This run uses the ASAP7 PDK with modified .lib files. The gates' delay, capacitance and power values were changed, so the results differ from those of the original ASAP7. The other PDK files (.lef, .gds, wire RC) are unchanged.

## config.mk

```make
export PLATFORM = asap7
export DESIGN_NAME = muldiv_unit
export DESIGN_NICKNAME = d
export VERILOG_FILES = /design/src/rtl/muldiv_unit_pkg.sv /design/src/rtl/muldiv_unit_step.sv /design/src/rtl/muldiv_unit.sv
export SDC_FILE = /design/constraint.sdc
export NUM_CORES = 1
export LEC_CHECK = 0
export BC_NLDM_LIB_FILES = /design/modified/asap7sc7p5t_AO_RVT_FF_nldm_211120.lib /design/modified/asap7sc7p5t_INVBUF_RVT_FF_nldm_220122.lib /design/modified/asap7sc7p5t_OA_RVT_FF_nldm_211120.lib /design/modified/asap7sc7p5t_SIMPLE_RVT_FF_nldm_211120.lib /design/modified/asap7sc7p5t_SEQ_RVT_FF_nldm_220123.lib
export BUFFER_PORTS_ARGS = -buffer_cell BUFx2_ASAP7_75t_R
export CORE_UTILIZATION = 40
export CORNER = BC
export CTS_CLUSTER_DIAMETER = 5
export DETAILED_ROUTE_END_ITERATION = 6
export PLACE_DENSITY_LB_ADDON = 0.2
export SLEW_MARGIN = 20
export SYNTH_ARGS = -nofsm -noshare
export SYNTH_HDL_FRONTEND = slang
export SYNTH_SLANG_ARGS = --single-unit
export TNS_END_PERCENT = 5
```

## constraint.sdc

```tcl
# times in ps, capacitances in fF
create_clock -name clk_i -period 260 [get_ports clk_i]
set_input_delay 13 -clock clk_i [delete_from_list [all_inputs] [get_ports clk_i]]
set_output_delay 13 -clock clk_i [all_outputs]
set_load 3 [all_outputs]
```

## src/rtl/muldiv_unit_pkg.sv

```systemverilog
// Shared types for the iterative multiply/divide unit.
// Latency: n/a (types only).
// Backpressure: n/a.
// Contents: muldiv_op_e (RV32M/RV64M op encodings 0-7), muldiv_state_e (FSM states).
package ceres_param;

  typedef enum logic [2:0] {
    MUL    = 3'd0,
    MULH   = 3'd1,
    MULHSU = 3'd2,
    MULHU  = 3'd3,
    DIV    = 3'd4,
    DIVU   = 3'd5,
    REM    = 3'd6,
    REMU   = 3'd7
  } muldiv_op_e;

  typedef enum logic [2:0] {
    ST_IDLE  = 3'd0,
    ST_MUL   = 3'd1,
    ST_DIV   = 3'd2,
    ST_FIXUP = 3'd3,
    ST_DONE  = 3'd4
  } muldiv_state_e;

  // Ops 4..7 are the divide family.
  function automatic logic op_is_div(input muldiv_op_e op);
    return op[2];
  endfunction

endpackage

```

## src/rtl/muldiv_unit_step.sv

```systemverilog
// One iteration of BPC radix-2 steps: shift-add multiply or restoring divide.
// Latency: purely combinational.
// Backpressure: none; the caller decides when to register the result.
// Ports: hi_i/hi_o  upper product half or XLEN+1 bit partial remainder
//        lo_i/lo_o  multiplier bits (shifted out LSB first) or dividend/quotient
//        opnd_i     multiplicand or divisor magnitude
module muldiv_step #(
  parameter int XLEN   = 32,
  parameter int BPC    = 1,
  parameter bit IS_DIV = 1'b0
) (
  input  logic [XLEN:0]   hi_i,
  input  logic [XLEN-1:0] lo_i,
  input  logic [XLEN-1:0] opnd_i,
  output logic [XLEN:0]   hi_o,
  output logic [XLEN-1:0] lo_o
);

  if (IS_DIV) begin : g_div
    logic [XLEN:0]   rem;
    logic [XLEN-1:0] quo;
    logic [XLEN+1:0] shifted;
    logic [XLEN:0]   diff;
    logic            fits;

    // Dividend bits leave quo at the MSB while quotient bits enter at the LSB.
    always_comb begin
      rem     = hi_i;
      quo     = lo_i;
      shifted = '0;
      diff    = '0;
      fits    = 1'b0;
      for (int k = 0; k < BPC; k++) begin
        shifted = {rem, quo[XLEN-1]};
        fits    = (shifted >= {2'b00, opnd_i});
        // Only taken when fits, so the true difference is below the divisor.
        diff    = shifted[XLEN:0] - {1'b0, opnd_i};
        rem     = fits ? diff : shifted[XLEN:0];
        quo     = {quo[XLEN-2:0], fits};
      end
    end

    assign hi_o = rem;
    assign lo_o = quo;
  end else begin : g_mul
    logic [XLEN:0]   acc;
    logic [XLEN-1:0] mlt;
    logic [XLEN-1:0] addend;
    logic [XLEN+1:0] sum;

    // Right-shifting product: the carry lands in acc, the sum LSB drops into lo.
    always_comb begin
      acc    = hi_i;
      mlt    = lo_i;
      addend = '0;
      sum    = '0;
      for (int k = 0; k < BPC; k++) begin
        addend = mlt[0] ? opnd_i : '0;
        sum    = {1'b0, acc} + {2'b00, addend};
        acc    = sum[XLEN+1:1];
        mlt    = {sum[0], mlt[XLEN-1:1]};
      end
    end

    assign hi_o = acc;
    assign lo_o = mlt;
  end

endmodule

```

## src/rtl/muldiv_unit.sv

```systemverilog
// Iterative RV32M/RV64M multiply/divide unit with start/done handshake and flush abort.
// Latency: XLEN/MUL_BPC+2 or XLEN/DIV_BPC+2 cycles start to done (1 for early-out cases).
// Backpressure: stall_o holds the pipeline from accepted start until the DONE cycle.
// Ports: clk_i, rst_ni (async active-low), flush_i, start_i, op_i, a_i, b_i in;
//        busy_o, done_o (1-cycle pulse), result_o (held), stall_o (combinational) out.
// Option: MULDIV_EARLY_OUT_EN sends divide-by-zero, signed overflow and zero-operand
//         multiplies from IDLE straight to DONE.
module muldiv_unit
  import ceres_param::*;
#(
  parameter int XLEN    = 32,
  parameter int MUL_BPC = 1,
  parameter int DIV_BPC = 1
) (
  input  logic            clk_i,
  input  logic            rst_ni,
  input  logic            flush_i,
  input  logic            start_i,
  input  muldiv_op_e      op_i,
  input  logic [XLEN-1:0] a_i,
  input  logic [XLEN-1:0] b_i,
  output logic            busy_o,
  output logic            done_o,
  output logic [XLEN-1:0] result_o,
  output logic            stall_o
);

  localparam int              CW      = $clog2(XLEN + 1);
  localparam logic [CW-1:0]   MUL_CNT = CW'(XLEN / MUL_BPC);
  localparam logic [CW-1:0]   DIV_CNT = CW'(XLEN / DIV_BPC);

  muldiv_state_e   state, state_nx;
  logic [CW-1:0]   cnt;
  muldiv_op_e      op_q;
  logic [XLEN:0]   hi_q;
  logic [XLEN-1:0] lo_q;
  logic [XLEN-1:0] opnd_q;
  logic            neg_res;
  logic            neg_rem;
  logic [XLEN-1:0] result_q;

  // Operand conditioning for the incoming request.
  logic            is_div_op, a_signed, b_signed, a_neg, b_neg, b_zero;
  logic [XLEN-1:0] a_mag, b_mag;
  logic            early;
  logic [XLEN-1:0] early_res;

  always_comb begin
    is_div_op = op_is_div(op_i);
    a_signed  = (op_i == MULH) || (op_i == MULHSU) || (op_i == DIV) || (op_i == REM);
    b_signed  = (op_i == MULH) || (op_i == DIV) || (op_i == REM);
    a_neg     = a_signed && a_i[XLEN-1];
    b_neg     = b_signed && b_i[XLEN-1];
    a_mag     = a_neg ? (~a_i + 1'b1) : a_i;
    b_mag     = b_neg ? (~b_i + 1'b1) : b_i;
    b_zero    = (b_i == '0);
  end

`ifdef MULDIV_EARLY_OUT_EN
  always_comb begin
    early     = 1'b0;
    early_res = '0;
    if (is_div_op) begin
      if (b_zero) begin
        early     = 1'b1;
        early_res = ((op_i == DIV) || (op_i == DIVU)) ? '1 : a_i;
      end else if (((op_i == DIV) || (op_i == REM)) &&
                   (a_i == {1'b1, {(XLEN-1){1'b0}}}) && (b_i == '1)) begin
        early     = 1'b1;
        early_res = (op_i == DIV) ? a_i : '0;
      end
    end else if ((a_i == '0) || b_zero) begin
      early     = 1'b1;
      early_res = '0;
    end
  end
`else
  assign early     = 1'b0;
  assign early_res = '0;
`endif

  // Iteration datapaths.
  logic [XLEN:0]   mul_hi, div_hi;
  logic [XLEN-1:0] mul_lo, div_lo;

  muldiv_step #(.XLEN(XLEN), .BPC(MUL_BPC), .IS_DIV(1'b0)) u_mul_step (
    .hi_i   (hi_q),
    .lo_i   (lo_q),
    .opnd_i (opnd_q),
    .hi_o   (mul_hi),
    .lo_o   (mul_lo)
  );

  muldiv_step #(.XLEN(XLEN), .BPC(DIV_BPC), .IS_DIV(1'b1)) u_div_step (
    .hi_i   (hi_q),
    .lo_i   (lo_q),
    .opnd_i (opnd_q),
    .hi_o   (div_hi),
    .lo_o   (div_lo)
  );

  // Sign fix-up and result selection from the finished iteration registers.
  logic [2*XLEN-1:0] prod, prod_fix;
  logic [XLEN-1:0]   quot_fix, rem_fix, fix_res;

  always_comb begin
    prod     = {hi_q[XLEN-1:0], lo_q};
    prod_fix = neg_res ? (~prod + 1'b1) : prod;
    quot_fix = neg_res ? (~lo_q + 1'b1) : lo_q;
    rem_fix  = neg_rem ? (~hi_q[XLEN-1:0] + 1'b1) : hi_q[XLEN-1:0];
    fix_res  = '0;
    case (op_q)
      MUL:                   fix_res = prod_fix[XLEN-1:0];
      MULH, MULHSU, MULHU:   fix_res = prod_fix[2*XLEN-1:XLEN];
      DIV, DIVU:             fix_res = quot_fix;
      REM, REMU:             fix_res = rem_fix;
      default:               fix_res = '0;
    endcase
  end

  // FSM next state and outputs.
  always_comb begin
    state_nx = state;
    busy_o   = (state != ST_IDLE);
    done_o   = (state == ST_DONE);
    stall_o  = (start_i && (state == ST_IDLE)) ||
               (state == ST_MUL) || (state == ST_DIV) || (state == ST_FIXUP);
    case (state)
      ST_IDLE:
        if (start_i) begin
          if (early)          state_nx = ST_DONE;
          else if (is_div_op) state_nx = ST_DIV;
          else                state_nx = ST_MUL;
        end
      ST_MUL, ST_DIV:
        if (cnt == CW'(1)) state_nx = ST_FIXUP;
      ST_FIXUP: state_nx = ST_DONE;
      ST_DONE:  state_nx = ST_IDLE;
      default:  state_nx = ST_IDLE;
    endcase
    // An abort always wins, including over a start arriving in IDLE.
    if (flush_i) state_nx = ST_IDLE;
  end

  always_ff @(posedge clk_i or negedge rst_ni) begin
    if (!rst_ni) begin
      state    <= ST_IDLE;
      cnt      <= '0;
      op_q     <= MUL;
      hi_q     <= '0;
      lo_q     <= '0;
      opnd_q   <= '0;
      neg_res  <= 1'b0;
      neg_rem  <= 1'b0;
      result_q <= '0;
    end else begin
      state <= state_nx;
      if (flush_i) begin
        cnt <= '0;
      end else begin
        case (state)
          ST_IDLE:
            if (start_i) begin
              op_q <= op_i;
              hi_q <= '0;
              if (is_div_op) begin
                lo_q    <= a_mag;
                opnd_q  <= b_mag;
                cnt     <= DIV_CNT;
                // A zero divisor must leave the all-ones quotient unsigned.
                neg_res <= (a_neg ^ b_neg) && !b_zero;
                neg_rem <= a_neg;
              end else begin
                lo_q    <= b_mag;
                opnd_q  <= a_mag;
                cnt     <= MUL_CNT;
                neg_res <= a_neg ^ b_neg;
                neg_rem <= 1'b0;
              end
              if (early) result_q <= early_res;
            end
          ST_MUL: begin
            hi_q <= mul_hi;
            lo_q <= mul_lo;
            cnt  <= cnt - CW'(1);
          end
          ST_DIV: begin
            hi_q <= div_hi;
            lo_q <= div_lo;
            cnt  <= cnt - CW'(1);
          end
          ST_FIXUP: result_q <= fix_res;
          default: ;
        endcase
      end
    end
  end

  assign result_o = result_q;

endmodule

```

## asap7_excerpts/config.mk

```make
# Excerpt of asap7/config.mk
# A value set with ?= is a default, which the design's own settings replace.
export DONT_USE_CELLS          = *x1p*_ASAP7* *xp*_ASAP7*
export DONT_USE_CELLS          += SDF* ICG*
export MIN_ROUTING_LAYER       ?= M2
export MIN_CLK_ROUTING_LAYER   ?= M4
export MAX_ROUTING_LAYER       ?= M7
```

## asap7_excerpts/tech.lef

```lef
# Excerpt of asap7/lef/asap7_tech_1x_201209.lef
LAYER M1
  TYPE ROUTING ;
  DIRECTION VERTICAL ;
  PITCH 0.036 ;
  WIDTH 0.018 ;
END M1
LAYER M2
  TYPE ROUTING ;
  DIRECTION HORIZONTAL ;
  WIDTH 0.018 ;
  PITCH 0.045 0.036 ;
END M2
LAYER M3
  TYPE ROUTING ;
  DIRECTION VERTICAL ;
  PITCH 0.036 ;
  WIDTH 0.018 ;
END M3
LAYER M4
  TYPE ROUTING ;
  DIRECTION HORIZONTAL ;
  PITCH 0.048 ;
  WIDTH 0.024 ;
END M4
LAYER M5
  TYPE ROUTING ;
  DIRECTION VERTICAL ;
  PITCH 0.048 ;
  WIDTH 0.024 ;
END M5
LAYER M6
  TYPE ROUTING ;
  DIRECTION HORIZONTAL ;
  PITCH 0.064 ;
  WIDTH 0.032 ;
END M6
LAYER M7
  TYPE ROUTING ;
  DIRECTION VERTICAL ;
  PITCH 0.064 ;
  WIDTH 0.032 ;
  TYPE ROUTING ;
  DIRECTION VERTICAL ;
END M7
# Excerpt of asap7/lef/asap7sc7p5t_28_R_1x_220121a.lef
SITE asap7sc7p5t
  CLASS CORE ;
  SIZE 0.054 BY 0.270 ;
END asap7sc7p5t
```

## asap7_excerpts/setRC.tcl

```tcl
# Excerpt of asap7/setRC.tcl
# Resistance in kohm and capacitance in fF, per um of wire. Final timing uses extracted values instead.
set_layer_rc -layer M2 -resistance 4.62311E-02 -capacitance 1.84542E-01
set_layer_rc -layer M3 -resistance 3.63251E-02 -capacitance 1.53955E-01
set_layer_rc -layer M4 -resistance 2.03083E-02 -capacitance 1.89434E-01
set_layer_rc -layer M5 -resistance 1.93005E-02 -capacitance 1.71593E-01
set_layer_rc -layer M6 -resistance 1.18619E-02 -capacitance 1.76146E-01
set_layer_rc -layer M7 -resistance 1.25311E-02 -capacitance 1.47030E-01
set_wire_rc -signal -resistance 3.23151E-02 -capacitance 1.73323E-01
set_wire_rc -clock -resistance 5.13971E-02 -capacitance 1.44549E-01
```

## asap7_excerpts/modified/cells.lib

```liberty
/* modified .lib: these are not the original PDK's values */
/* Excerpt of the modified library that the flow read. It holds, for a selection of cell families,
   the type with the most total area after synthesis of the first run. It also covers part of the
   worst setup path after layout of the first run. Some of that path's arcs have their delay table,
   with only the index points near the path's slews and loads. Where several tables fit an arc's
   edges, the slowest sets its delay; tables that set no delay on this path are left out. Further
   tables are examples, with their first few index points only. All files have the units and
   conditions of the first. Other cells, attributes and tables are omitted. */
/* /design/modified/asap7sc7p5t_AO_RVT_FF_nldm_211120.lib (modified) */
library (asap7sc7p5t_AO_RVT_FF_nldm_211120) {
  delay_model : table_lookup;
  capacitive_load_unit (1,ff);
  leakage_power_unit : "1pW";
  time_unit : "1ps";
  voltage_unit : "1V";
  input_threshold_pct_fall : 50;
  input_threshold_pct_rise : 50;
  nom_voltage : 0.77;
  output_threshold_pct_fall : 50;
  output_threshold_pct_rise : 50;
  slew_lower_threshold_pct_fall : 10;
  slew_lower_threshold_pct_rise : 10;
  slew_upper_threshold_pct_fall : 90;
  slew_upper_threshold_pct_rise : 90;
  lu_table_template (delay_template_7x7_x1) {
    variable_1 : input_net_transition;
    variable_2 : total_output_net_capacitance;
  }
  power_lut_template (power_template_7x7_x1) {
    variable_1 : input_transition_time;
    variable_2 : total_output_net_capacitance;
  }
  cell (AO21x1_ASAP7_75t_R) {
    area : 0.08748;
    leakage_power () {
      value : 168.951;
    }
    pin (Y) {
      direction : output;
      function : "(A1 * A2) + (B)";
      internal_power () {
        related_pin : "B";
        when : "(!A1 * !A2)";
        rise_power (power_template_7x7_x1) {
          index_1 ("5, 10");
          index_2 ("0.72, 1.44");
          values ( \
            "0.118335, 0.123902", \
            "0.112653, 0.117234" \
          );
        }
      }
    }
    pin (A1) {
      direction : input;
      capacitance : 0.508407;
    }
    pin (A2) {
      direction : input;
      capacitance : 0.520022;
    }
    pin (B) {
      direction : input;
      capacitance : 0.52026;
    }
  }
  cell (AO33x2_ASAP7_75t_R) {
    area : 0.1458;
    pin (Y) {
      direction : output;
      function : "(A1 * A2 * A3) + (B1 * B2 * B3)";
      timing () {
        related_pin : "A2";
        timing_sense : positive_unate;
        timing_type : combinational;
        when : "(A1 * A3 * B1 * B2 * !B3)";
        cell_fall (delay_template_7x7_x1) {
          index_1 ("5, 10, 20");
          index_2 ("1.44, 2.88");
          values ( \
            "17.0885, 18.8523", \
            "17.8031, 19.5735", \
            "19.1375, 20.9134" \
          );
        }
      }
    }
    pin (A1) {
      direction : input;
      capacitance : 0.447599;
    }
    pin (A2) {
      direction : input;
      capacitance : 0.394805;
    }
    pin (A3) {
      direction : input;
      capacitance : 0.422207;
    }
    pin (B1) {
      direction : input;
      capacitance : 0.475076;
    }
    pin (B2) {
      direction : input;
      capacitance : 0.427295;
    }
    pin (B3) {
      direction : input;
      capacitance : 0.444829;
    }
  }
}
/* /design/modified/asap7sc7p5t_INVBUF_RVT_FF_nldm_220122.lib (modified) */
library (asap7sc7p5t_INVBUF_RVT_FF_nldm_211120) {
  lu_table_template (delay_template_7x7_x1) {
    variable_1 : input_net_transition;
    variable_2 : total_output_net_capacitance;
  }
  cell (BUFx2_ASAP7_75t_R) {
    area : 0.0729;
    leakage_power () {
      value : 136.556;
    }
    pin (Y) {
      direction : output;
      function : "A";
    }
    pin (A) {
      direction : input;
      capacitance : 0.438552;
    }
  }
  cell (BUFx6f_ASAP7_75t_R) {
    area : 0.1458;
    pin (Y) {
      direction : output;
      function : "A";
      timing () {
        related_pin : "A";
        timing_sense : positive_unate;
        timing_type : combinational;
        cell_fall (delay_template_7x7_x1) {
          index_1 ("20, 40");
          index_2 ("11.52, 23.04, 46.08");
          values ( \
            "21.2109, 26.1573, 35.6111", \
            "25.9345, 30.9876, 40.4744" \
          );
        }
      }
    }
    pin (A) {
      direction : input;
      capacitance : 1.0132;
    }
  }
  cell (INVx1_ASAP7_75t_R) {
    area : 0.04374;
    leakage_power () {
      value : 70.1248;
    }
    pin (Y) {
      direction : output;
      function : "!A";
      timing () {
        related_pin : "A";
        timing_sense : negative_unate;
        timing_type : combinational;
        cell_rise (delay_template_7x7_x1) {
          index_1 ("5, 10");
          index_2 ("0.72, 1.44, 2.88");
          values ( \
            "4.06697, 5.61338, 8.64149", \
            "5.22433, 6.9302, 9.94468" \
          );
        }
      }
    }
    pin (A) {
      direction : input;
      capacitance : 0.478601;
    }
  }
}
/* /design/modified/asap7sc7p5t_OA_RVT_FF_nldm_211120.lib (modified) */
library (asap7sc7p5t_OA_RVT_FF_nldm_211120) {
  lu_table_template (delay_template_7x7_x1) {
    variable_1 : input_net_transition;
    variable_2 : total_output_net_capacitance;
  }
  cell (OA21x2_ASAP7_75t_R) {
    area : 0.10206;
    leakage_power () {
      value : 197.716;
    }
    pin (Y) {
      direction : output;
      function : "(A1 * B) + (A2 * B)";
      timing () {
        related_pin : "A2";
        timing_sense : positive_unate;
        timing_type : combinational;
        cell_fall (delay_template_7x7_x1) {
          index_1 ("5, 10");
          index_2 ("1.44, 2.88, 5.76");
          values ( \
            "13.8505, 15.8882, 19.2695", \
            "14.9961, 16.992, 20.3703" \
          );
        }
      }
    }
    pin (A1) {
      direction : input;
      capacitance : 0.463768;
    }
    pin (A2) {
      direction : input;
      capacitance : 0.486368;
    }
    pin (B) {
      direction : input;
      capacitance : 0.477241;
    }
  }
}
/* /design/modified/asap7sc7p5t_SIMPLE_RVT_FF_nldm_211120.lib (modified) */
library (asap7sc7p5t_SIMPLE_RVT_FF_nldm_250407) {
  lu_table_template (delay_template_7x7) {
    variable_1 : input_net_transition;
    variable_2 : total_output_net_capacitance;
  }
  power_lut_template (power_template_7x7) {
    variable_1 : input_transition_time;
    variable_2 : total_output_net_capacitance;
  }
  cell (AND2x2_ASAP7_75t_R) {
    area : 0.08748;
    cell_leakage_power : 110.581;
    leakage_power () {
      value : 110.581;
    }
    pin (Y) {
      direction : output;
      function : "(A * B)";
    }
    pin (A) {
      direction : input;
      capacitance : 0.492008;
    }
    pin (B) {
      direction : input;
      capacitance : 0.502;
    }
  }
  cell (AND2x4_ASAP7_75t_R) {
    area : 0.1458;
    pin (Y) {
      direction : output;
      function : "(A * B)";
      timing () {
        related_pin : "A";
        timing_sense : positive_unate;
        timing_type : combinational;
        cell_fall (delay_template_7x7) {
          index_1 ("5, 10, 20");
          index_2 ("2.88, 5.76");
          values ( \
            "13.9865, 16.1729", \
            "15.651, 17.838", \
            "18.8882, 21.0734" \
          );
        }
      }
    }
    pin (A) {
      direction : input;
      capacitance : 0.981612;
    }
    pin (B) {
      direction : input;
      capacitance : 0.945951;
    }
  }
  cell (MAJx2_ASAP7_75t_R) {
    area : 0.13122;
    cell_leakage_power : 284.623;
    leakage_power () {
      value : 284.623;
    }
    pin (Y) {
      direction : output;
      function : "(A * B) + (A * C) + (B * C)";
      timing () {
        related_pin : "A";
        timing_sense : positive_unate;
        timing_type : combinational;
        cell_rise (delay_template_7x7) {
          index_1 ("5, 10");
          index_2 ("1.44, 2.88, 5.76");
          values ( \
            "18.0855, 20.8835, 25.6702", \
            "19.6573, 22.451, 27.226" \
          );
        }
      }
    }
    pin (A) {
      direction : input;
      capacitance : 0.475264;
    }
    pin (B) {
      direction : input;
      capacitance : 0.900504;
    }
    pin (C) {
      direction : input;
      capacitance : 0.775483;
    }
  }
  cell (NAND2x1_ASAP7_75t_R) {
    area : 0.08748;
    cell_leakage_power : 144.585;
    leakage_power () {
      value : 144.585;
    }
    pin (Y) {
      direction : output;
      function : "(!A) + (!B)";
      timing () {
        related_pin : "A";
        timing_sense : negative_unate;
        timing_type : combinational;
        cell_rise (delay_template_7x7) {
          index_1 ("5, 10, 20");
          index_2 ("0.72, 1.44, 2.88");
          values ( \
            "5.89375, 7.41547, 10.3735", \
            "7.13942, 8.67023, 11.6484", \
            "9.34367, 11.1651, 14.2606" \
          );
        }
      }
    }
    pin (A) {
      direction : input;
      capacitance : 0.798445;
    }
    pin (B) {
      direction : input;
      capacitance : 0.799607;
    }
  }
  cell (NOR2x1_ASAP7_75t_R) {
    area : 0.08748;
    cell_leakage_power : 108.719;
    leakage_power () {
      value : 108.719;
    }
    pin (Y) {
      direction : output;
      function : "(!A * !B)";
      timing () {
        related_pin : "A";
        timing_sense : negative_unate;
        timing_type : combinational;
        cell_rise (delay_template_7x7) {
          index_1 ("5, 10, 20");
          index_2 ("0.72, 1.44, 2.88");
          values ( \
            "7.89409, 10.0919, 14.3906", \
            "9.31204, 11.58, 15.9002", \
            "11.1388, 13.8429, 18.6433" \
          );
        }
      }
    }
    pin (A) {
      direction : input;
      capacitance : 0.729925;
    }
    pin (B) {
      direction : input;
      capacitance : 0.739807;
    }
  }
  cell (OR3x1_ASAP7_75t_R) {
    area : 0.08748;
    cell_leakage_power : 139.789;
    leakage_power () {
      value : 139.789;
    }
    pin (Y) {
      direction : output;
      function : "(A) + (B) + (C)";
    }
    pin (A) {
      direction : input;
      capacitance : 0.477197;
    }
    pin (B) {
      direction : input;
      capacitance : 0.447627;
    }
    pin (C) {
      direction : input;
      capacitance : 0.471776;
    }
  }
  cell (OR5x1_ASAP7_75t_R) {
    area : 0.11664;
    pin (Y) {
      direction : output;
      function : "(A) + (B) + (C) + (D) + (E)";
      timing () {
        related_pin : "C";
        timing_sense : positive_unate;
        timing_type : combinational;
        cell_fall (delay_template_7x7) {
          index_1 ("10, 20");
          index_2 ("1.44, 2.88, 5.76");
          values ( \
            "28.4405, 32.7679, 39.9039", \
            "29.9457, 34.2711, 41.4082" \
          );
        }
      }
    }
    pin (A) {
      direction : input;
      capacitance : 0.414158;
    }
    pin (B) {
      direction : input;
      capacitance : 0.381409;
    }
    pin (C) {
      direction : input;
      capacitance : 0.379946;
    }
    pin (D) {
      direction : input;
      capacitance : 0.380242;
    }
    pin (E) {
      direction : input;
      capacitance : 0.410004;
    }
  }
  cell (TIEHIx1_ASAP7_75t_R) {
    area : 0.04374;
    cell_leakage_power : 1.56537;
    leakage_power () {
      value : 1.56537;
    }
    pin (H) {
      direction : output;
      function : "1";
    }
  }
  cell (XNOR2x1_ASAP7_75t_R) {
    area : 0.17496;
    pin (Y) {
      direction : output;
      function : "(A * B) + (!A * !B)";
      timing () {
        related_pin : "B";
        timing_sense : non_unate;
        timing_type : combinational;
        cell_rise (delay_template_7x7) {
          index_1 ("5, 10, 20");
          index_2 ("0.72, 1.44");
          values ( \
            "4.56863, 5.75225", \
            "5.30547, 6.48186", \
            "6.39445, 7.76768" \
          );
        }
      }
    }
    pin (A) {
      direction : input;
      capacitance : 1.19367;
    }
    pin (B) {
      direction : input;
      capacitance : 1.20646;
    }
  }
  cell (XNOR2x2_ASAP7_75t_R) {
    area : 0.16038;
    cell_leakage_power : 257.79;
    leakage_power () {
      value : 257.79;
    }
    pin (Y) {
      direction : output;
      function : "(A * B) + (!A * !B)";
      internal_power () {
        related_pin : "B";
        rise_power (power_template_7x7) {
          index_1 ("5, 10");
          index_2 ("1.44, 2.88, 5.76");
          values ( \
            "1.19157, 1.21038, 1.22634", \
            "1.18019, 1.19787, 1.2148" \
          );
        }
      }
    }
    pin (A) {
      direction : input;
      capacitance : 0.76839;
    }
    pin (B) {
      direction : input;
      capacitance : 0.720181;
    }
  }
}
/* /design/modified/asap7sc7p5t_SEQ_RVT_FF_nldm_220123.lib (modified) */
library (asap7sc7p5t_SEQ_RVT_FF_nldm_220123) {
  lu_table_template (delay_template_7x7) {
    variable_1 : input_net_transition;
    variable_2 : total_output_net_capacitance;
  }
  power_lut_template (passive_power_template_7x1) {
    variable_1 : input_transition_time;
  }
  cell (DFFASRHQNx1_ASAP7_75t_R) {
    area : 0.37908;
    leakage_power () {
      value : 257.406;
    }
    pin (QN) {
      direction : output;
      function : "IQN";
      timing () {
        related_pin : "CLK";
        timing_sense : non_unate;
        timing_type : rising_edge;
        cell_fall (delay_template_7x7) {
          index_1 ("5, 10, 20");
          index_2 ("2.88, 5.76");
          values ( \
            "38.3404, 46.2397", \
            "39.6015, 47.4984", \
            "41.9013, 49.7986" \
          );
        }
      }
    }
    pin (CLK) {
      direction : input;
      capacitance : 0.442774;
      internal_power () {
        when : "(!D * !RESETN * !SETN * !QN)";
        rise_power (passive_power_template_7x1) {
          index_1 ("5, 10, 20");
          values ( \
            "0.27429, 0.270321, 0.266477" \
          );
        }
      }
    }
    pin (D) {
      direction : input;
      capacitance : 0.548618;
    }
    pin (RESETN) {
      direction : input;
      capacitance : 0.70656;
    }
    pin (SETN) {
      direction : input;
      capacitance : 1.02472;
    }
    ff (IQN,IQNN) {
      clear : "!SETN";
      clocked_on : "CLK";
      next_state : "!D";
      preset : "!RESETN";
    }
  }
}
```

The following results are with the modified .lib, not the original.
; Cells and area after synthesis of the first run, for the excerpt's cell types
[synth_cells_by_type]
columns = cell_type, count, area_um2
row1 = DFFASRHQNx1, 143, 54.208
row2 = XNOR2x2, 226, 36.246
row3 = AO21x1, 204, 17.846
row4 = OA21x2, 131, 13.370
row5 = BUFx2, 176, 12.830
row6 = AND2x2, 129, 11.285
row7 = OR3x1, 100, 8.748
row8 = NAND2x1, 96, 8.398
row9 = NOR2x1, 72, 6.299
row10 = INVx1, 138, 6.036
row11 = MAJx2, 32, 4.199
row12 = OR5x1, 17, 1.983
row13 = AO33x2, 8, 1.166
row14 = XNOR2x1, 2, 0.350
row15 = TIEHIx1, 1, 0.044
row16 = other types (29), 669, 82.012
row17 = total, 2144, 265.021

; Cell delays on the worst setup path of the routed design of the first run
; With extracted wires. A load is pins plus wire; the timer also models wire resistance, so a delay can differ from the table's value at that load.
[layout_path_start]
kind = reg2reg
launch_clk_at_ps = 59.4
[layout_arcs]
columns = cell_type, arc, edges, wire_delay_in_ps, in_slew_ps, fanout, load_fF, cell_delay_ps, t_out_ps
row1 = DFFASRHQNx1, CLK to QN, rise to fall, 0.0, 9.9, 3, 4.06, 42.6, 102.0
row2 = BUFx6f, A to Y, fall to fall, 0.6, 28.1, 8, 11.90, 20.9, 123.5
row3 = BUFx12f, A to Y, fall to fall, 6.1, 24.4, 12, 8.85, 18.6, 148.2
row4 = OR5x1, C to Y, fall to fall, 2.0, 11.0, 2, 1.46, 28.6, 178.7
row5 = AO33x2, A2 to Y, fall to fall, 0.2, 13.2, 3, 1.80, 18.6, 197.6
row6 = OR5x1, E to Y, fall to fall, 0.2, 7.2, 1, 0.60, 26.3, 224.1
row7 = OA33x2, B1 to Y, fall to fall, 0.0, 8.7, 2, 3.27, 24.8, 248.9
row8 = AND2x4, A to Y, fall to fall, 1.0, 14.9, 2, 1.48, 16.1, 266.0
row9 = OA21x2, A2 to Y, fall to fall, 0.1, 5.4, 2, 1.98, 14.6, 280.8
row10 = XNOR2x1, B to Y, fall to rise, 0.2, 7.9, 1, 0.61, 4.8, 285.8
row11 = AO221x1, A2 to Y, rise to rise, 0.0, 6.6, 1, 0.68, 11.7, 297.5
row12 = OA21x2, B to Y, rise to rise, 0.1, 5.9, 1, 0.72, 12.4, 310.0
[layout_capture]
t_arrival_ps = 310.0
required_time_ps = 303.2
slack_ps = -6.8

The following results are with the modified .lib, not the original.
==> results of run 1 <==
worst paths after layout:
check | from | to | slack [ps] | cells past startpoint
max | lo_q[0]$_DFFE_PN0P_ | hi_q[26]$_DFFE_PN0P_ | -7 | 11
min | b_i[31] | lo_q[31]$_DFFE_PN0P_ | 3 | 6
max reg2reg | lo_q[0]$_DFFE_PN0P_ | hi_q[26]$_DFFE_PN0P_ | -7 | 11
min reg2reg | result_o[1]$_DFFE_PN0P_ | result_o[1]$_DFFE_PN0P_ | 28 | 1
max in group asynchronous | rst_ni | opnd_q[22]$_DFFE_PN0P_ | 181 | 4
min in group asynchronous | rst_ni | lo_q[2]$_DFFE_PN0P_ | 6 | 4
sequential cells by signal, summed over array words and instances, names as in the netlist:
register	count
result_o	32
neg_res	1
cnt	6
opnd_q	32
lo_q	32
hi_q	33
op_q	3
state	3
neg_rem	1
cells by family (layout without fill, tap and decap cells):
logic type / after synthesis / in the layout / share of synthesized area, %
adders and majority gates: 33 / 33 / 1.66
and+or+nand+nor: 664 / 664 / 22.9
xor gates and xnor gates: 274 / 274 / 16.6
other: 1 / 143 / 0.0165
DFF: 143 / 143 / 20.5
buffers and inverters: 320 / 625 / 7.32
AOI/OAI and AO/OA: 709 / 709 / 31.0
power by group through the flow:
stage / sequential [mW] / combinational, mW / clock [mW]
floorplan: 1.42 / 7.28 / 0
global placement: 1.58 / 8.68 / 0
detailed placement: 1.58 / 8.75 / 0
CTS: 1.57 / 8.89 / 0.862
global route: 1.60 / 9.29 / 0.889
finish: 1.58 / 8.99 / 0.851
cells in the final DEF (no fill, tap or decap), types with 46 or more instances in the layout:
cell type | synthesis | layout
AO221x1 | 77 | 77
NOR2x1 | 72 | 72
AND2x2 | 129 | 127
OA211x2 | 86 | 86
DFFASRHQNx1 | 143 | 143
TIEHIx1 | 1 | 143
XNOR2x2 | 226 | 226
NAND2x1 | 96 | 96
OR2x2 | 49 | 49
BUFx2 | 176 | 263
OR3x1 | 100 | 100
BUFx3 | 5 | 168
AO21x1 | 204 | 203
AND3x1 | 98 | 97
INVx1 | 138 | 138
XOR2x2 | 46 | 46
OA21x2 | 131 | 131
AND4x1 | 56 | 56
AOI21x1 | 47 | 47
layout make-up:
type | instances | area, sq um | area share (%)
Multi-Input combinational cell | 1680 | 192 | 61.8
Sequential cell | 143 | 54.2 | 17.5
Timing Repair Buffer | 455 | 37.8 | 12.2
Tap cell | 238 | 6.94 | 2.24
Tie cell | 143 | 6.25 | 2.02
Inverter | 138 | 6.04 | 1.95
Clock buffer | 19 | 5.51 | 1.78
Clock inverter | 13 | 1.84 | 0.592
through the flow:
stage | setup WS [ps] | total power [mW] | instances | hold WS [ps]
floorplan | 2.03 | 8.70 | 2286 | -0.861
global placement | 3.20 | 10.3 | 2635 | 26.0
detailed placement | 2.89 | 10.3 | 2636 | 26.1
CTS | -1.02 | 11.3 | 2827 | 0.0780
global route | -11.7 | 11.8 | 2829 | 2.18
finish | -6.81 | 11.4 | 2829 | 3.43
metal layers:
layer / GRT usage [%] / up-vias / wire, um
M3: 26.3 / 1718 / 4070
M2: 30.4 / 13100 / 3180
M7: 0 / - / 0
M6: 0 / 0 / 3
M4: 3.49 / 118 / 892
M1: - / 8465 / -
M5: 1.89 / 2 / 129
worst register-to-register path, delay by kind of cell, from the launching register on:
kind                   cells  stage delay (ps)
flip-flops                 1               43
AO/OA/AOI/OAI              5               83
buffers and inverters      2               46
AND/OR/NAND/NOR            3               74
XOR/XNOR                   1                5
repair_timing:
action / CTS / global route
hold buffers: 158 / 1
setup buffers: 1 / 1
endpoints found under the setup margin: 3 / 27
gates resized for setup: 5 / 3
pin swaps: 0 / 7
endpoints found under the hold margin: 115 / 1
==> results by group, run 1 <==
Clock network
  • H-tree Lvls: 4
  • Max Buffers Root-to-Sink: 2
  • Clk slew on worst S/H paths: about 10 ps
  • Inserted Clock Buffers: 17
  • CTS tree: built
  • Clk sink count: ~140
  • CTS Root Cell: BUFx8
  • Clock latency at the later pin of the worst-skew pair: approximately 60 ps

Yosys
  • Synth area leader: DFFASRHQNx1
  • Top FF cell, synth: DFFASRHQNx1
  • Most common cell in the netlist: XNOR2x2
  • Yosys reg bits: ~140
  • Synthesized area: around 270 sq um
  • Top post-synthesis cells by count: XNOR2x2, AO21x1, BUFx2
  • Post-Syn Instances: ~2100
  • Avg Cell Area, Syn: 0.124 sq um
  • Seq/Total Area, Yosys: between 20% and 30%
  • Ys async rst share: 100%
  • Top cells by area, synth: DFFASRHQNx1, XNOR2x2, AO21x1
  • Synth top area share: between 20 and 25%
  • Count of cell types in the netlist: 44
  • Yosys warns: 1

STA
  • Normalized max-slew margin: 40.5%
  • Slew at the pin closest to its max-slew limit: 190 ps
  • # setup viols final: 6
  • Final worst slack: -6.81 ps
  • Post-layout minimum cycle time: around 270 ps
  • Post-Route Setup TNS: -19.2 ps
  • Final Hold Viols: 0
  • Period utilization: 103%
  • Slew Limit Fails: 0
  • Max Fclk: 3750 MHz
  • Unrepaired setup endpoints after global routing: yes
  • Setup Skew: 6.96 ps

Power and ir drop
  • Part of the power in combinational logic: roughly four fifths
  • Sw frac: 43.5%
  • Clock share of power: roughly 7.4%
  • Psw: roughly 5.0 mW
  • Leak Pwr: 328 nW
  • VDD IR max: ~9 mV
  • Int Pwr: ~6.5 mW
  • Cell Pwr Density: between 30000 and 40000 mW/mm^2
  • Register share of total power: around 14%

GRT
  • Vias in the first global route: 20300
  • GRT Total Usage: about an eighth
  • Grt ovf: 0
  • Global-route wire length before repair: 12100 um
  • Largest net degree at the start of global routing: 66

Final layout
  • Area grow syn2layout: 17.0%
  • Post-layout util: between 40% and 50%
  • Fin area: ~310 sq um
  • Ratio of cells with drive above 1 in the final layout: 48.4%
  • Ant diodes: 0
  • Fill count: around 3400
  • Nets: ~2700

Worst setup path
  • Worst setup SP type: flop
  • Max incr delay on CP: between 40 and 50 ps
  • Slowest CP cell: DFFASRHQNx1
  • CP top delay family: compound AO/OA/AOI/OAI gates
  • WP buf/inv: 2
  • CP Cell Sequence: BUFx6f > BUFx12f > OR5x1 > AO33x2 > OR5x1 > OA33x2 > AND2x4 > OA21x2 > XNOR2x1 > AO221x1 > OA21x2
  • Crit path DAT: slightly above 300 ps
  • Max FO, Critical Path: 12
  • Critical Path RT: between 300 and 400 ps
  • WS Path Type: reg -> reg
  • Critical Path End Type: flop

Placement
  • Post-DP Area: 291 sq um
  • DP Wirelength: roughly 6500 um
  • I/O Buffers: between 100 and 150
  • RD Place Congestion: 0.631

Drt
  • Final ANT Viol Nets: 0
  • Initial DRT Pass Iterations: 6
  • DRT iter0 DRCs: roughly 640
  • Routed wire per std cell: roughly 2.9 um
  • Via density: 8.27
  • Total wire length: 8280 um
  • DRC: 0
  • Via count: approximately 23000

Floorplan
  • Core Area: between 600 and 700 sq um
  • Ports: approximately 110
  • Die W: roughly 28 um
  • Die Y-Extent: around 28 um
  • Initial Util: around two fifths
  • Row count: 95
  • Die area: between 700 and 800 sq um

Status
  • Failing checks: negative setup slack
  • Status: finished with violations

Flow run
  • Max-cap violations: 0

Min path
  • Worst Hold Class: in -> reg
Power figures use the tool's default switching activity.
==> inputs of run 2 (changes only) <==
--- a/config.mk
+++ b/config.mk
@@ -15,5 +15,7 @@
 export SLEW_MARGIN = 20
 export SYNTH_ARGS = -nofsm -noshare
 export SYNTH_HDL_FRONTEND = slang
+export SYNTH_HIERARCHICAL = 1
+export SYNTH_MINIMUM_KEEP_SIZE = 0
 export SYNTH_SLANG_ARGS = --single-unit
 export TNS_END_PERCENT = 5
The following results are with the modified .lib, not the original.
==> results by group, run 2 <==
Clock network
  • H-tree Lvls: 4 (unchanged)
  • Inserted Clock Buffers: 17 (unchanged)
  • Clk slew on worst S/H paths: 10 ps (about the same)
  • Clk sink count: 143 (unchanged)
  • Clock latency at the later pin of the worst-skew pair: 62 ps (was 60 ps)
  • Max Buffers Root-to-Sink: 2 (unchanged)
  • CTS Root Cell: BUFx8 (unchanged)
  • CTS tree: built (unchanged)

Placement
  • DP Wirelength: 7560 um (was 6490 um)
  • Post-Place Cells: 2981 (was 2636)
  • Post-DP Area: 326 sq um (was 291 sq um)
  • RD Place Congestion: 0.636 (was 0.631)
  • I/O Buffers: 105 (unchanged)

Status
  • Status: finished with violations (unchanged)
  • Failing checks: negative setup slack (unchanged)

Final layout
  • Largest Register: hi_q (unchanged)
  • Multi-input logic area: 220 sq um (was 192 sq um)
  • Fill count: 3879 (was 3434)
  • Fin area: 345 sq um (was 310 sq um)
  • Max reg flops: 33 (unchanged)
  • Area grow syn2layout: 12.9% (was 17.0%)
  • Nets: 2984 (was 2650)
  • Final Non-Filler Cells: 3179 (was 2829)
  • Most frequent cells in the layout: BUFx2, INVx1, XNOR2x2 (was BUFx2, XNOR2x2, AO21x1)
  • FF+latch area: 54.2 sq um (unchanged)
  • Commonest non-fill, non-tap cell in the layout: BUFx2 (unchanged)
  • Ratio of cells with drive above 1 in the final layout: 47.7% (was 48.4%)
  • Ant diodes: 0 (unchanged)

GRT
  • Vias in the first global route: 22800 (was 20300)
  • Global-route wire length before repair: 13700 um (was 12100 um)
  • Largest net degree at the start of global routing: 48 (was 66)
  • Grt ovf: 0 (unchanged)
  • GRT Total Usage: 12.5% (was 12.8%)

Power and ir drop
  • Cell Pwr Density: 40300 mW/mm^2 (was 36800 mW/mm^2)
  • Int Pwr: 7.82 mW (was 6.46 mW)
  • Leak Pwr: 361 nW (was 328 nW)
  • Psw: 6.08 mW (was 4.97 mW)
  • Clock share of power: 6.1% (was 7.4%)
  • VDD IR max: 10.6 mV (was 8.75 mV)
  • Part of the power in combinational logic: 82.6% (was 78.7%)
  • Sw frac: 43.8% (was 43.5%)
  • Register share of total power: 11.3% (was 13.8%)

STA
  • Final worst slack: -2.80 ps (was -6.81 ps)
  • Setup Skew: 9.56 ps (was 6.96 ps)
  • Slew Limit Fails: 0 (unchanged)
  • Post-layout minimum cycle time: 263 ps (was 267 ps)
  • # setup viols final: 14 (was 6)
  • Normalized max-slew margin: 55.9% (was 40.5%)
  • Unrepaired setup endpoints after global routing: yes (unchanged)
  • Slew at the pin closest to its max-slew limit: 141 ps (was 190 ps)
  • Max Fclk: 3810 MHz (was 3750 MHz)
  • Period utilization: 101% (was 103%)
  • Final Hold Viols: 0 (unchanged)

Yosys
  • Top post-synthesis cells by count: INVx1, XNOR2x2, BUFx2 (was XNOR2x2, AO21x1, BUFx2)
  • Synthesized area: 306 sq um (was 265 sq um)
  • Count of cell types in the netlist: 54 (was 44)
  • Yosys warns: 34 (was 1)
  • Post-Syn Instances: 2544 (was 2144)
  • Avg Cell Area, Syn: 0.120 sq um (was 0.124 sq um)
  • Yosys reg bits: 143 (unchanged)
  • Synth area leader: DFFASRHQNx1 (unchanged)
  • Top FF cell, synth: DFFASRHQNx1 (unchanged)
  • Most common cell in the netlist: INVx1 (was XNOR2x2)
  • Ys async rst share: 100% (unchanged)
  • Top cells by area, synth: DFFASRHQNx1, XNOR2x2, AO21x1 (unchanged)
  • Synth top area share: 17.7% (was 20.5%)
  • Seq/Total Area, Yosys: 17.7% (was 20.5%)

Flow run
  • Max-cap violations: 0 (unchanged)

Worst setup path
  • Critical Path RT: 303 ps (about the same)
  • Crit path DAT: 306 ps (was 310 ps)
  • CP Cell Sequence: INVx2 > INVx2 > AND2x4 > FAx1 > INVx1 > MAJx2 > AO211x2 > AND2x4 > OA211x2 > OA21x2 > OA21x2 > BUFx6f > OR2x2 > XNOR2x2 > AO221x1 > OA21x2 (was BUFx6f > BUFx12f > OR5x1 > AO33x2 > OR5x1 > OA33x2 > AND2x4 > OA21x2 > XNOR2x1 > AO221x1 > OA21x2)
  • WP buf/inv: 4 (was 2)
  • Worst setup SP type: flop (unchanged)
  • Max incr delay on CP: 35 ps (was 43 ps)
  • Critical Path End Type: flop (unchanged)
  • CP top delay family: compound AO/OA/AOI/OAI gates (unchanged)
  • CP dominant cell by count: OA21x2
  • Slowest CP cell: DFFASRHQNx1 (unchanged)
  • Max FO, Critical Path: 8 (was 12)
  • WS Path Type: reg -> reg (unchanged)

Floorplan
  • Initial Util: 40.2% (about the same)
  • Die W: 29.7 um (was 27.7 um)
  • Die Y-Extent: 29.7 um (was 27.7 um)
  • Row count: 102 (was 95)
  • Die area: 879 sq um (was 770 sq um)
  • Core Area: 760 sq um (was 659 sq um)
  • Ports: 106 (unchanged)

Drt
  • Initial DRT Pass Iterations: 4 (was 6)
  • Final ANT Viol Nets: 0 (unchanged)
  • Routed wire per std cell: 2.98 um (was 2.93 um)
  • Via density: 8.44 (was 8.27)
  • DRC: 0 (unchanged)
  • Total wire length: 9480 um (was 8280 um)
  • DRT iter0 DRCs: 887 (was 635)
  • Via count: 26800 (was 23400)

Min path
  • Worst Hold Class: in -> reg (unchanged)
-- run 2: metal layers --
layer  wire length [um]  share of wire, %  global-route usage (%)  vias up
M1                    -                 -                       -     9643
M2                 3680                39                    30.6    15000
M3                 4560                48                    24.9     2005
M4                 1070                11                    3.52      156
M5                  177               1.9                    1.96        4
M6                    2             0.021                       0        0
M7                    0                 0                       0        -
-- run 2: power groups by stage --
stage	clock network (mW)	logic, mW	registers (mW)
global route	0.884	11.9	1.59
CTS	0.853	11.4	1.56
detailed placement	0	11.2	1.57
floorplan	0	9.53	1.46
global placement	0	11.1	1.57
finish	0.845	11.5	1.57
-- run 2: worst paths after layout --
| kind | start | to | slack, ps | cells past startpoint |
|---|---|---|---|---|
| worst max register to register | lo_q[31]$_DFFE_PN0P_ | hi_q[16]$_DFFE_PN0P_ | -3 | 16 |
| worst min register to register | result_o[18]$_DFFE_PN0P_ | result_o[18]$_DFFE_PN0P_ | 29 | 1 |
| worst max-delay path | lo_q[31]$_DFFE_PN0P_ | hi_q[16]$_DFFE_PN0P_ | -3 | 16 |
| min in group asynchronous | rst_ni | result_o[27]$_DFFE_PN0P_ | 6 | 4 |
| max in group asynchronous | rst_ni | result_o[9]$_DFFE_PN0P_ | 177 | 5 |
| worst min-delay path | b_i[29] | lo_q[29]$_DFFE_PN0P_ | 5 | 5 |
-- run 2: kinds of logic (layout without fill, tap and decap cells) --
family / Yosys count / after routing / share of synthesized area (%)
AO/OA/AOI/OAI: 791 / 791 / 31.1
AND/OR/NAND/NOR: 767 / 767 / 23.5
buffers and inverters: 508 / 745 / 10.3
XOR/XNOR: 304 / 304 / 16.0
flip-flops: 143 / 143 / 17.7
adder cells (fa/ha/maj): 30 / 30 / 1.33
other: 1 / 143 / 0.0143
-- run 2: cell type report --
class | count | area share, %
Clock inverter | 13 | 0.435
Tap cell | 256 | 2.16
Sequential cell | 143 | 15.7
Timing Repair Buffer | 459 | 11.2
Inverter | 255 | 3.29
Tie cell | 143 | 1.81
Multi-Input combinational cell | 1892 | 63.8
Clock buffer | 18 | 1.57
-- run 2: worst register-to-register path, stage delays in order, from the launching register on --
cell	delay (ps)
DFFASRHQNx1	35
INVx2	6
INVx2	5
AND2x4	14
FAx1	18
INVx1	7
MAJx2	23
AO211x2	11
AND2x4	12
OA211x2	20
OA21x2	16
OA21x2	18
BUFx6f	17
OR2x2	14
XNOR2x2	12
AO221x1	9
OA21x2	12
-- run 2: per-stage QoR --
step	util, %	setup TNS (ps)	hold slack [ps]	setup WS [ps]	power, mW
floorplan	-	-621	-0.861	-48.0	11.0
global placement	42.8	-3.31	28.4	-1.97	12.7
detailed placement	42.8	0	29.5	0.0784	12.7
CTS	45.4	-13.9	0.155	-3.41	13.8
global route	45.4	-149	1.31	-9.53	14.4
finish	45.4	-16.9	5.40	-2.80	13.9
-- run 2: timing repair --
action                     CTS  global route
hold endpoints to repair   122             0
cloned                       0             0
resized for setup            2            10
hold buffers               166             0
setup endpoints to repair   13            30
pin swaps                    4             3
setup buffers                0             1
==> inputs of run 3 (changes only) <==
==> constraint.sdc (replaced) <==
# times in ps, capacitances in fF
create_clock -name clk_i -period 260 [get_ports clk_i]
set_input_delay 13 -clock clk_i [delete_from_list [all_inputs] [get_ports clk_i]]
set_output_delay 13 -clock clk_i [all_outputs]
set_load 1 [all_outputs]
The following results are with the modified .lib, not the original.
==> results by group, run 3 (synthesis results as in run 2) <==
STA
  • Final Hold Viols: 1 (was 0)
  • Worst hold slack: -0.141 ps (was 5.40 ps)
  • Post-Route Setup TNS: -140 ps (was -16.9 ps)
  • # setup viols final: 26 (was 14)
  • Period utilization: 104% (was 101%)
  • Max Fclk: 3700 MHz (was 3810 MHz)
  • Post-layout minimum cycle time: 270 ps (was 263 ps)
  • Normalized max-slew margin: 52.7% (was 55.9%)
  • Final worst slack: -10.4 ps (was -2.80 ps)
  • Setup Skew: 9.48 ps (was 9.56 ps)
  • Unrepaired setup endpoints after global routing: yes (unchanged)
  • Slew Limit Fails: 0 (unchanged)
  • Slew at the pin closest to its max-slew limit: 151 ps (was 141 ps)

Drt
  • Via count: 27000 (was 26800)
  • Initial DRT Pass Iterations: 5 (was 4)
  • Via density: 8.52 (was 8.44)
  • Final ANT Viol Nets: 0 (unchanged)
  • Routed wire per std cell: 3.01 um (was 2.98 um)
  • Total wire length: 9560 um (was 9480 um)
  • DRT iter0 DRCs: 822 (was 887)
  • DRC: 0 (unchanged)

Placement
  • I/O Buffers: 105 (unchanged)
  • RD Place Congestion: 0.636 (about the same)
  • Post-DP Area: 325 sq um (was 326 sq um)
  • Dpl ws: -1.41 ps (was 0.0784 ps)
  • DP Wirelength: 7590 um (was 7560 um)

Final layout
  • Fill count: 3942 (was 3879)
  • Area grow syn2layout: 13.1% (was 12.9%)
  • Post-layout util: 45.5% (was 45.4%)
  • Fin area: 346 sq um (was 345 sq um)
  • Ant diodes: 0 (unchanged)
  • Max reg flops: 33 (unchanged)
  • Commonest non-fill, non-tap cell in the layout: BUFx2 (unchanged)
  • Ratio of cells with drive above 1 in the final layout: 47.8% (was 47.7%)
  • Multi-input logic area: 221 sq um (was 220 sq um)
  • Nets: 2977 (was 2984)
  • FF+latch area: 54.2 sq um (unchanged)
  • Largest Register: hi_q (unchanged)
  • Most frequent cells in the layout: BUFx2, INVx1, XNOR2x2 (unchanged)

Worst setup path
  • Worst setup SP type: flop (unchanged)
  • CP dominant cell by count: OA21x2 (unchanged)
  • Critical Path End Type: flop (unchanged)
  • Worst R2R Setup Slack: -10 ps (was -3 ps)
  • Crit path DAT: 312 ps (was 306 ps)
  • CP top delay family: compound AO/OA/AOI/OAI gates (unchanged)
  • Max FO, Critical Path: 8 (unchanged)
  • WP buf/inv: 4 (unchanged)
  • Critical R2R Capture: hi_q[16]$_DFFE_PN0P_ (unchanged)
  • Launch point of the worst reg-to-reg path: lo_q[31]$_DFFE_PN0P_ (unchanged)
  • WS Path Type: reg -> reg (unchanged)
  • R2R depth: 16 (unchanged)
  • Max incr delay on CP: 35 ps (about the same)
  • Slowest CP cell: DFFASRHQNx1 (unchanged)
  • Critical Path RT: 302 ps (was 303 ps)
  • CP Cell Sequence: INVx2 > INVx2 > AND2x4 > FAx1 > INVx1 > MAJx2 > AO211x2 > AND2x4 > OA211x2 > OA21x2 > OA21x2 > BUFx6f > OR2x2 > XNOR2x2 > AO221x1 > OA21x2 (unchanged)

Power and ir drop
  • Psw: 6.05 mW (was 6.08 mW)
  • Int Pwr: 7.85 mW (was 7.82 mW)
  • Overall power: 13.9 mW (about the same)
  • Part of the power in combinational logic: 82.5% (was 82.6%)
  • Clock share of power: 6.2% (was 6.1%)
  • Cell Pwr Density: 40200 mW/mm^2 (was 40300 mW/mm^2)
  • VDD IR max: 10.5 mV (was 10.6 mV)
  • Sw frac: 43.5% (was 43.8%)
  • Leak Pwr: 362 nW (was 361 nW)
  • Register share of total power: 11.3% (about the same)

Floorplan
  • Die Y-Extent: 29.7 um (unchanged)
  • Die W: 29.7 um (unchanged)
  • Ports: 106 (unchanged)
  • Row count: 102 (unchanged)
  • Initial Util: 40.2% (unchanged)
  • Core Area: 760 sq um (unchanged)
  • Die area: 879 sq um (unchanged)

Min path
  • Hold path endpoint: opnd_q[15]$_DFFE_PN0P_ (was lo_q[29]$_DFFE_PN0P_)
  • HP Start: b_i[15] (was b_i[29])
  • Worst Hold Class: in -> reg (unchanged)
  • Hold Path Cell Cnt: 6 (was 5)

Clock network
  • CTS tree: built (unchanged)
  • CTS Root Cell: BUFx8 (unchanged)
  • Clk slew on worst S/H paths: 10 ps (about the same)
  • Clock latency at the later pin of the worst-skew pair: 61 ps (was 62 ps)
  • H-tree Lvls: 4 (unchanged)
  • Clk sink count: 143 (unchanged)
  • Max Buffers Root-to-Sink: 2 (unchanged)
  • Inserted Clock Buffers: 17 (unchanged)

Flow run
  • Max-cap violations: 0 (unchanged)

GRT
  • Global-route wire length before repair: 13800 um (was 13700 um)
  • Vias in the first global route: 23000 (was 22800)
  • Grt ovf: 0 (unchanged)
  • Largest net degree at the start of global routing: 48 (unchanged)
  • GRT Total Usage: 12.6% (was 12.5%)

Status
  • Failing checks: negative hold slack, negative setup slack (was negative setup slack)
  • Status: finished with violations (unchanged)
[run 3: cell type report]
type	count	share of cell area (%)
Clock buffer	18	1.56
Clock inverter	14	0.657
Inverter	255	3.28
Multi-Input combinational cell	1892	63.8
Sequential cell	143	15.7
Tap cell	256	2.16
Tie cell	143	1.81
Timing Repair Buffer	452	11.1
[run 3: power by group through the flow]
stage,logic [mW],clock network [mW],registers (mW)
detailed placement,11.1,0,1.57
floorplan,9.46,0,1.46
global route,11.9,0.900,1.59
global placement,11.0,0,1.57
finish,11.5,0.862,1.57
CTS,11.3,0.868,1.56
[run 3: layer usage]
metal  track usage (%)  wire length, um  up-vias
M5                2.11              186        6
M4                3.34             1100      166
M3                25.2             4650     2025
M6               0.112                9        0
M2                30.5             3610    15200
M1                   -                -     9632
M7                   0                0        -
[run 3: how the worst max path moves through the flow]
stage                                    start                   end  slack (ps)  cells past startpoint
after floorplan            lo_q[0]$_DFFE_PN0P_  hi_q[32]$_DFFE_PN0P_         -48                     18
after global placement    lo_q[31]$_DFFE_PN0P_  hi_q[10]$_DFFE_PN0P_          -1                     16
after detailed placement   hi_q[0]$_DFFE_PN0P_  hi_q[32]$_DFFE_PN0P_          -1                     13
after CTS                 lo_q[31]$_DFFE_PN0P_  hi_q[16]$_DFFE_PN0P_          -7                     16
after global routing      lo_q[31]$_DFFE_PN0P_  hi_q[16]$_DFFE_PN0P_         -14                     16
final                     lo_q[31]$_DFFE_PN0P_  hi_q[16]$_DFFE_PN0P_         -10                     16
[run 3: per-stage QoR]
| step | cells | hold slack (ps) |
|---|---|---|
| 3_3_place_gp | 2972 | 28.3 |
| 3_5_place_dp | 2973 | 29.7 |
| 6_report | 3173 | -0.141 |
| 2_1_floorplan | 2686 | -0.861 |
| 5_1_grt | 3173 | 1.12 |
| 4_1_cts | 3168 | 0.110 |
[run 3: tightest hold or removal path, stage by stage]
cell,delay [ps]
BUFx2,12
INVx1,6
NAND3x1,7
AND3x1,17
AOI211x1,6
AO21x1,8
[run 3: repair_timing]
item,in CTS,in global routing
hold buffers,163,1
endpoints found under the setup margin,12,37
pin swaps,4,11
endpoints found under the hold margin,115,1
gates resized for setup,7,19
setup buffers,0,4
